--- config.mk ---
export PLATFORM = asap7
export DESIGN_NAME = shared_resource_unit
export DESIGN_NICKNAME = d
export VERILOG_FILES = /design/src/rtl/shared_resource_unit.sv
export SDC_FILE = /design/constraint.sdc
export NUM_CORES = 1
export LEC_CHECK = 0
export ABC_AREA = 1
export BUFFER_PORTS_ARGS = -buffer_cell BUFx2_ASAP7_75t_R
export CAP_MARGIN = 20
export CORE_AREA = 3 3 18 33
export CORNER = WC
export DETAILED_ROUTE_END_ITERATION = 12
export DIE_AREA = 0 0 21 36
export GPL_TIMING_DRIVEN = 0
export MAX_ROUTING_LAYER = M5
export SLEW_MARGIN = 40
export SYNTH_ARGS = -nofsm -noshare
export SYNTH_HDL_FRONTEND = slang
export SYNTH_SLANG_ARGS = --single-unit
--- constraint.sdc ---
# times in ps, capacitances in fF
create_clock -name clk -period 570 [get_ports clk]
set_input_delay 85.5 -clock clk [delete_from_list [all_inputs] [get_ports clk]]
set_output_delay 85.5 -clock clk [all_outputs]
set_load 2 [all_outputs]
--- src/rtl/shared_resource_unit.sv ---
// Two-stage (data * MUL_K + ADD_K) compute stage with an output FIFO.
// The FIFO slack lets out_stall come straight from a flop.
module shared_resource_unit #(
    parameter logic [31:0] MUL_K = 32'd3,
    parameter logic [31:0] ADD_K = 32'd5,
    parameter int          DEPTH = 4
) (
    input  logic        clk,
    input  logic        reset,
    input  logic [31:0] in_data,
    input  logic        in_valid,
    input  logic        in_flush,
    input  logic        in_stall,
    output logic [31:0] out_data,
    output logic        out_valid,
    output logic        out_flush,
    output logic        out_stall
);
    localparam int AW = $clog2(DEPTH);
    localparam int CW = AW + 1;

    logic          s1_valid_q, s1_valid_d;
    logic [31:0]   s1_prod_q, s1_prod_d;
    logic          s2_valid_q, s2_valid_d;
    logic [31:0]   s2_sum_q, s2_sum_d;
    logic [AW-1:0] wr_ptr_q, wr_ptr_d;
    logic [AW-1:0] rd_ptr_q, rd_ptr_d;
    logic [CW-1:0] count_q, count_d;
    logic          stall_q, stall_d;
    logic          flush_q, flush_d;
    logic [31:0]   mem_q [DEPTH];

    logic adv;
    logic push;
    logic pop;

    always_comb begin
        adv  = !stall_q;
        push = adv && s2_valid_q;
        pop  = (count_q != '0) && !in_stall;

        s1_valid_d = s1_valid_q;
        s1_prod_d  = s1_prod_q;
        s2_valid_d = s2_valid_q;
        s2_sum_d   = s2_sum_q;
        if (adv) begin
            s1_valid_d = in_valid;
            s1_prod_d  = in_data * MUL_K;
            s2_valid_d = s1_valid_q;
            s2_sum_d   = s1_prod_q + ADD_K;
        end

        wr_ptr_d = wr_ptr_q + AW'(push);
        rd_ptr_d = rd_ptr_q + AW'(pop);
        count_d  = count_q + CW'(push) - CW'(pop);
        // Stall one entry early so nothing pushed after the stall decision can overflow.
        stall_d  = (count_d >= CW'(DEPTH - 1));
        flush_d  = 1'b0;

        if (in_flush) begin
            s1_valid_d = 1'b0;
            s2_valid_d = 1'b0;
            wr_ptr_d   = '0;
            rd_ptr_d   = '0;
            count_d    = '0;
            stall_d    = 1'b0;
            flush_d    = 1'b1;
        end
    end

    always_ff @(posedge clk) begin
        if (reset) begin
            s1_valid_q <= 1'b0;
            s1_prod_q  <= '0;
            s2_valid_q <= 1'b0;
            s2_sum_q   <= '0;
            wr_ptr_q   <= '0;
            rd_ptr_q   <= '0;
            count_q    <= '0;
            stall_q    <= 1'b0;
            flush_q    <= 1'b0;
        end else begin
            s1_valid_q <= s1_valid_d;
            s1_prod_q  <= s1_prod_d;
            s2_valid_q <= s2_valid_d;
            s2_sum_q   <= s2_sum_d;
            wr_ptr_q   <= wr_ptr_d;
            rd_ptr_q   <= rd_ptr_d;
            count_q    <= count_d;
            stall_q    <= stall_d;
            flush_q    <= flush_d;
        end
    end

    // Storage needs no reset: the count alone decides which entries are live.
    always_ff @(posedge clk) begin
        if (push && !in_flush && !reset) begin
            mem_q[wr_ptr_q] <= s2_sum_q;
        end
    end

    assign out_valid = (count_q != '0);
    assign out_data  = out_valid ? mem_q[rd_ptr_q] : 32'd0;
    assign out_stall = stall_q;
    assign out_flush = flush_q;
endmodule
==> flow_summary.yaml, run 1 <==
layout:
  drive_gt1_share_pct: 23.2
  finish.utilization_pct: 43.2
  fin_nets: 1568
  syn_to_final_growth_pct: 9.52
  ff_latch_area_um2: 59.2
  num_antenna_cells: 0
  multiInputGateArea_um2: 103
  nFillCells: 2336
global_route:
  grt_max_degree: 29
  grt_overflow: 0
  grt_pass1_vias: 11281
  grt_pass1_wl_um: 5940
  track_usage_pct: 7.90
pwr:
  p_sw_mw: 0.235
  pwr-share-seq_pct: 47.8
  p_clk_share_pct: 28.6
  ir_worst_vdd_mv: 2.49
  p_per_area_nw_per_um2: 4300
  combPwrFrac_pct: 23.6
  netSwitchingFraction_pct: 28.4
  p_int_mw: 0.588
  leakagePower_nw: 2290
  p_total_mw: 0.825
worst_setup_path:
  critPathKind: "reg2out"
  startpoint_type: "flop"
  timing.rr.start: "s1_prod_q[0]"
  cp-startpoint: "count_q[0]"
  endpoint: "out_data[7]"
  critPathBufInv: 5
  cp.arrival_ps: 459
  endpoint_kind: "primary output"
  cp_max_fo: 10
  crit_family: "buffers and inverters"
  reg2reg_depth: 9
  crit_required_ps: 485
  slowest_delay_ps: 86
  reg2reg_slack_ps: 94
  cp.depth: 7
  slowest_stage: "DFFHQNx1"
  r2r_end: "s2_sum_q[27]"
  worstPathCellList: "INVx1 > OR3x1 > BUFx3 > INVx2 > BUFx6f > AOI21x1 > BUFx2"
sta:
  rsz0062_at_grt: "false"
  min_period_ps: 544
  finalCritPeriodShare_pct: 95.5
  max-slew-margin-rel_pct: 67.2
  skew_ps: 10.1
  hold_viol_final: 0
  setup_tns_ps: 0
  whs_ps: 16.8
  worst_slack_ps: 25.6
  slew_violations: 0
  tightest_slew_ps: 105
  fmax_mhz: 1840
  finalSetupViolations: 0
yosys:
  synth_nets: 1485
  syn_area_per_cell_um2: 0.121
  ys_seq_area_share_pct: 33.8
  ys_ff_latch: 203
  syn_area_um2: 175
  ys_types: 36
  synth_cells: 1447
  ys_warn_count: 1
  yosysTopAreaCell: "DFFHQNx1"
  synth.top_cells.by_area: "DFFHQNx1 (34%), AO21x1 (16%), NOR2x1 (9.9%)"
  netlist.area_leader.share_pct: 33.8
drt:
  routed_wl_um: 3860
  drtIter0Drc: 143
  route.m4.wl_um: 227
  vias_per_cell: 6.53
  wl_m3_um: 2280
  wire_per_inst_um: 2.20
  dr_total_vias: 11462
  drc_errors: 0
  first_pass_iters: 4
  ant_nets: 0
  m2Wirelength_um: 1260
cts:
  path_clk_slew_ps: 26
  cts_setup_buffers: 0
  clock-sinks: 203
  cts_made_buffers: 12
  cts_tree: "done"
  ctsHtreeMaxLevel: 1
  clk_latency_ps: 114
  ctsRootBufferMaster: "BUFx8"
  clk_path_buf_depth: 3
placed_design:
  hpwl_um: 3260
  globalplace.congestion: 0.679
  post-place-ws_ps: 81.8
  numPortBuffers: 69
floorplan:
  row_count: 110
  coreArea_um2: 444
  die_width_um: 21
  dieArea_um2: 756
  die_h_um: 36
  io_pins: 72
  start_util_pct: 39.5
min_path:
  worstHoldPathType: "in2reg"
outcome:
  status: "finished, final reports clean"
flow_run:
  maxCapViolCount: 0
## cell usage in the layout, fill, tap and decap left out, drive strengths merged, types with 58 or more instances in the layout
cell	count
INV	164
NOR2	201
AOI21	120
OA21	73
OAI21	59
BUF	163
DFFHQN	203
AO21	316
NAND2	84
XOR2	58
## cell families after synthesis
family / after synthesis / share of synthesized area (%)
buffers and inverters: 240 / 7.69
and+or+nand+nor: 346 / 18.3
adders and majority gates: 1 / 0.116
DFF: 203 / 33.8
AOI/OAI and AO/OA: 571 / 32.3
xor gates and xnor gates: 86 / 7.88
## power by group through the flow
stage               Sequential (mW)  Clock, mW  Combinational (mW)
global route                  0.396      0.249               0.205
global placement              0.405          0               0.194
CTS                           0.395      0.239               0.196
finish                        0.394      0.236               0.195
floorplan                     0.403          0               0.167
detailed placement            0.406          0               0.195
## area by class of cell
| class | instances | share of cell area, % |
|---|---|---|
| well taps | 220 | 3.34 |
| inverters | 162 | 3.77 |
| multi-input cells | 1004 | 53.5 |
| clock buffers | 16 | 2.08 |
| plain buffers | 78 | 3.43 |
| flip-flops and latches | 203 | 30.8 |
| repair buffers | 69 | 2.62 |
| clock inverters | 4 | 0.463 |
## synth_stat cells (all sizes together)
library cell  instances
AND2                 16
AND3                 16
AND4                  4
AO21                316
AOI21               120
AOI211                2
AOI221                1
BUF                  78
DFFHQN              203
FA                    1
INV                 162
NAND2                84
NAND3                 9
NOR2                201
NOR3                  5
OA21                 73
OAI21                59
OR2                   4
OR3                   5
OR4                   2
XNOR2                28
XOR2                 58
## per-layer routing
metal  vias up  part of all wire, %  GRT usage [%]
M3         300                   59           15.3
M6           0                    0              -
M1        4889                    -              -
M4          56                  5.9           1.43
M7           -                    0              -
M5           0                  2.5           1.39
M2        6217                   33           10.5
## metrics by stage
stage          instances  cell area (µm²)
6_report            1756              192
5_1_grt             1756              192
4_1_cts             1756              192
3_5_place_dp        1736              187
3_3_place_gp        1736              187
2_1_floorplan       1447              175
## worst min path at each step
stage,depth (start not counted),from,endpoint,slack [ps]
after floorplan,1,s2_sum_q[2],s2_sum_q[2],85
after global placement,1,s2_sum_q[2],s2_sum_q[2],90
after detailed placement,1,s2_sum_q[2],s2_sum_q[2],88
after CTS,2,in_flush,out_flush,13
after global routing,2,in_flush,out_flush,11
final,2,in_flush,out_flush,17
## sequential cells by signal, indices dropped and copies added (netlist names)
register / flops
mem_q: 128
s1_prod_q: 32
s2_sum_q: 32
count_q: 3
rd_ptr_q: 2
wr_ptr_q: 2
out_flush: 1
out_stall: 1
s1_valid_q: 1
s2_valid_q: 1
## what timing repair did
action | in CTS | in global routing
setup endpoints to repair | 30 | 27
pin swaps | 0 | 0
endpoints found under the hold margin | 0 | 0
hold buffers | 0 | 0
resized for setup | 9 | 8
Power figures use the tool's default switching activity.
==> inputs of run 2 (changes only) <==
Clock period 570 ps to 540 ps, I/O delays scaled along.
==> run 2 against run 1 <==
Compared with the run above:
- clock-buffer cell count unchanged
- sequential cell count stayed put
- clock power up 6%
- critical endpoint is now out_data[15]
==> flow_summary.yaml, run 2 (synthesized netlist as in run 1, its figures left out) <==
outcome:
  status: "finished, final reports clean"
pwr:
  p_int_mw: 0.622
  pwr-share-seq_pct: 47.8
  p_per_area_nw_per_um2: 4520
  combPwrFrac_pct: 23.7
  p_sw_mw: 0.247
  ir_worst_vdd_mv: 2.64
  leakagePower_nw: 2330
  p_clk_share_pct: 28.6
  netSwitchingFraction_pct: 28.4
floorplan:
  coreArea_um2: 444
  start_util_pct: 39.5
  row_count: 110
  io_pins: 72
  die_h_um: 36
  die_width_um: 21
  dieArea_um2: 756
global_route:
  grt.m3_usage_pct: 15.4
  grt_max_degree: 29
  grt-busiest-layer: "M3"
  track_usage_pct: 7.93
  grt_use_m2_pct: 10.6
  grt_pass1_wl_um: 5950
  grt_pass1_vias: 11279
  grtUsagem4_pct: 1.43
  grt_overflow: 0
sta:
  max-slew-margin-rel_pct: 62.9
  whs_ps: 11.8
  slew_violations: 0
  fmax_mhz: 1920
  min_period_ps: 521
  finalSetupViolations: 0
  finalCritPeriodShare_pct: 96.5
  hold_viol_final: 0
  skew_ps: 9.61
  tightest_slew_ps: 119
cts:
  path_clk_slew_ps: 27
  ctsHtreeMaxLevel: 1
  cts_tree: "done"
  clk_path_buf_depth: 3
  clock-sinks: 203
  cts_made_buffers: 12
  ctsHoldBuffers: 0
  clk_latency_ps: 113
  ctsRootBufferMaster: "BUFx8"
placed_design:
  numPortBuffers: 69
  hpwl_um: 3260
  place_area_um2: 187
  dp.cells: 1736
  globalplace.congestion: 0.679
layout:
  fin_nets: 1572
  drive_gt1_share_pct: 23.5
  final_area_um2: 193
  mostFrequentLayoutCell: "AO21x1"
  final_cell_mix: "AO21x1 (315), DFFHQNx1 (203), NOR2x1 (198), INVx1 (157)"
  instances_no_fill: 1760
  regMostFlops: "mem_q"
  syn_to_final_growth_pct: 10.1
  largest_reg_flops: 128
  num_antenna_cells: 0
  largest_registers: "mem_q (128), s1_prod_q (32), s2_sum_q (32)"
min_path:
  worstHoldPathType: "in2reg"
  whs_endpoint: "out_flush"
  hp-start: "in_flush"
  min_path_cells: 2
drt:
  routed_wl_um: 3890
  dr_total_vias: 11570
  first_pass_iters: 5
  ant_nets: 0
  drc_errors: 0
  wire_per_inst_um: 2.21
  drtIter0Drc: 151
  vias_per_cell: 6.57
flow_run:
  maxCapViolCount: 0
worst_setup_path:
  reg2reg_depth: 9
  r2r_end: "s2_sum_q[27]"
  startpoint_type: "flop"
  critPathKind: "reg2out"
  endpoint_kind: "primary output"
  cp_max_fo: 10
  crit_required_ps: 459
  timing.rr.start: "s1_prod_q[0]"
  cp.arrival_ps: 440
  cp-startpoint: "rd_ptr_q[0]"
  reg2reg_slack_ps: 63
==> run 2: changes by cell type in the layout (fill, tap and decap cells not counted), sizes merged <==
| cell | before | now |
|---|---|---|
| BUF | 163 | 167 |
==> run 2: per-stage QoR <==
stage          power [mW]  setup TNS (ps)  setup WS, ps  utilization [%]
2_1_floorplan       0.602               0           104                -
3_3_place_gp        0.633               0          57.8             42.0
3_5_place_dp        0.634               0          56.3             42.0
4_1_cts             0.876               0         0.875             43.2
5_1_grt             0.898          -0.701        -0.701             43.4
6_report            0.872               0          18.7             43.4
==> run 2: what timing repair did <==
item | 4_1_cts | 5_1_grt
endpoints found under the hold margin | 0 | 0
cloned | 1 | 1
setup buffers | 0 | 3
setup endpoints to repair | 32 | 31
resized for setup | 21 | 17
==> run 2: worst max path at each step <==
stage / endpoint / slack (ps) / cells after the start
floorplan: out_stall / 104 / 11
global placement: out_data[7] / 58 / 7
detailed placement: out_data[2] / 56 / 7
CTS: out_data[28] / 0.9 / 7
global route: out_data[27] / -0.7 / 7
finish: out_data[15] / 19 / 6
==> run 2: final cells by class <==
| class | instances | area (µm²) |
|---|---|---|
| Buffer | 77 | 7.06 |
| Clock buffer | 16 | 3.99 |
| Clock inverter | 4 | 0.889 |
| Fill cell | 2341 | 251 |
| Inverter | 162 | 7.30 |
| Multi-Input combinational cell | 1004 | 103 |
| Sequential cell | 203 | 59.2 |
| Tap cell | 220 | 6.42 |
| Timing Repair Buffer | 74 | 5.47 |
==> run 2: critical path, stage by stage, from the launching register on <==
cell      delay, ps
DFFHQNx1        100
INVx2            28
BUFx2            46
BUFx2            54
AO21x1           43
AOI21x1          17
BUFx2            35
==> run 2: power groups by stage <==
stage                     Combinational (mW)  Clock (mW)  Sequential (mW)
final                                  0.206       0.249            0.416
after global routing                   0.217       0.263            0.418
after CTS                              0.207       0.253            0.417
after detailed placement               0.206           0            0.428
after global placement                 0.205           0            0.428
after floorplan                        0.176           0            0.426
==> run 2: per-layer routing <==
metal,wire (µm),vias up
M5,97,0
M1,-,4897
M2,1260,6312
M6,0,0
M4,227,59
M7,0,-
M3,2300,302
==> inputs of run 3 (changes only) <==
Settings changed: RECOVER_POWER from default to 25.
==> run 3 against run 2 <==
Compared with the run above:
- combinational power is essentially flat
- total power is essentially flat
- clock power is essentially flat
- critical path depth is the same
- clock skew is essentially flat
- first-iteration DRC count grew 11%
- critical endpoint unchanged
- highest routed layer unchanged
==> flow_summary.yaml, run 3 (synthesized netlist as in run 1, its figures left out) <==
floorplan:
  start_util_pct: 39.5
  die_h_um: 36
  row_count: 110
  dieArea_um2: 756
  die_width_um: 21
  io_pins: 72
  coreArea_um2: 444
placed_design:
  numPortBuffers: 69
  hpwl_um: 3260
  globalplace.congestion: 0.679
  post-place-ws_ps: 56.3
worst_setup_path:
  crit_required_ps: 459
  slowest_delay_ps: 100
  startpoint_type: "flop"
  cp-startpoint: "rd_ptr_q[0]"
  reg2reg_depth: 9
  timing.rr.start: "s1_prod_q[0]"
  endpoint_kind: "primary output"
  slowest_stage: "DFFHQNx1"
  cp_max_fo: 10
  path_common_cell: "BUFx2"
  critPathKind: "reg2out"
  reg2reg_slack_ps: 52
  cp.arrival_ps: 442
  worstPathCellList: "INVx2 > BUFx2 > BUFx2 > AO21x1 > AOI21x1 > BUFx2"
layout:
  fin_nets: 1572
  finish.utilization_pct: 43.3
  final_cell_mix: "AO21x1 (315), DFFHQNx1 (203), NOR2x1 (200), INVx1 (157), BUFx2 (125)"
  num_antenna_cells: 0
  regMostFlops: "mem_q"
  syn_to_final_growth_pct: 9.85
  largest_registers: "mem_q (128), s1_prod_q (32), s2_sum_q (32)"
  mostFrequentLayoutCell: "AO21x1"
  largest_reg_flops: 128
  drive_gt1_share_pct: 23.3
drt:
  drtIter0Drc: 167
  wl_m3_um: 2300
  wire_per_inst_um: 2.21
  m2Wirelength_um: 1260
  vias_per_cell: 6.56
  dr_total_vias: 11552
  drc_errors: 0
  ant_nets: 0
  first_pass_iters: 4
  routed_wl_um: 3890
  route.m4.wl_um: 227
sta:
  tightest_slew_ps: 119
  skew_ps: 9.62
  min_period_ps: 523
  slew_violations: 0
  max-slew-margin-rel_pct: 62.7
  worst_slack_ps: 17.1
  finalSetupViolations: 0
  finalCritPeriodShare_pct: 96.8
  hold_viol_final: 0
  fmax_mhz: 1910
global_route:
  grt_pass1_wl_um: 5950
  grt_overflow: 0
  grt_max_degree: 29
  track_usage_pct: 7.93
  grt_pass1_vias: 11279
cts:
  cts_tree: "done"
  clk_path_buf_depth: 3
  ctsHoldBuffers: 0
  ctsRootBufferMaster: "BUFx8"
  clock-sinks: 203
  path_clk_slew_ps: 27
  cts_made_buffers: 12
  ctsHtreeMaxLevel: 1
  clk_latency_ps: 114
flow_run:
  maxCapViolCount: 0
min_path:
  min_path_cells: 2
  worstHoldPathType: "in2reg"
  hp-start: "in_flush"
pwr:
  leakagePower_nw: 2320
  p_per_area_nw_per_um2: 4530
  ir_worst_vdd_mv: 2.64
outcome:
  status: "finished, final reports clean"
[run 3: cell types whose count changed in the layout (fill, tap and decap cells not counted)]
cell,delta
BUFx2,+5
BUFx3,-2
NAND2x1,+1
BUFx4f,-2
NOR2x2,-2
AND2x2,+1
BUFx4,-1
NAND2x2,-1
NOR2x1,+2
AND2x4,-1
[run 3: layer usage]
| metal | vias up | share of wire (%) | global-route usage, % |
|---|---|---|---|
| M1 | 4897 | - | - |
| M2 | 6297 | 32 | 10.6 |
| M3 | 303 | 59 | 15.4 |
| M4 | 55 | 5.8 | 1.43 |
| M5 | 0 | 2.4 | 1.39 |
| M6 | 0 | 0 | - |
| M7 | - | 0 | - |
[run 3: area by class of cell]
cell class | count | area, µm²
Buffer | 77 | 6.91
Clock buffer | 16 | 3.99
Clock inverter | 4 | 0.889
Fill cell | 2344 | 252
Inverter | 162 | 7.30
Multi-Input combinational cell | 1004 | 102
Sequential cell | 203 | 59.2
Tap cell | 220 | 6.42
Timing Repair Buffer | 74 | 5.47
[run 3: critical path, delay by kind of cell, from the launching register on]
family                 cells  cell delay [ps]
buffers and inverters      4              165
AOI/OAI and AO/OA          2               60
DFF                        1              100
[run 3: path summary, 6_finish.rpt]
path | to
worst max-delay path | out_data[15]
worst min-delay path | out_flush
worst max register to register | s2_sum_q[27]
worst min register to register | s2_sum_q[2]
[run 3: report_power, final]
group          internal, mW  switching, mW  total, mW
clock network         0.125          0.124      0.249
logic                 0.101          0.104      0.206
registers             0.396         0.0196      0.416
[run 3: what timing repair did]
action,in CTS,in global routing
setup endpoints to repair,32,31
gates resized for setup,21,17
setup buffers,0,3
cloned,1,1
[run 3: stage by stage]
step | instances | instance area [µm²] | power (mW) | TNS, ps | hold WS, ps
2_1_floorplan | 1447 | 175 | 0.602 | 0 | 84.8
3_3_place_gp | 1736 | 187 | 0.633 | 0 | 89.9
3_5_place_dp | 1736 | 187 | 0.634 | 0 | 88.3
4_1_cts | 1757 | 192 | 0.876 | 0 | 8.55
5_1_grt | 1760 | 193 | 0.898 | -0.699 | 6.27
6_report | 1760 | 193 | 0.871 | 0 | 11.8
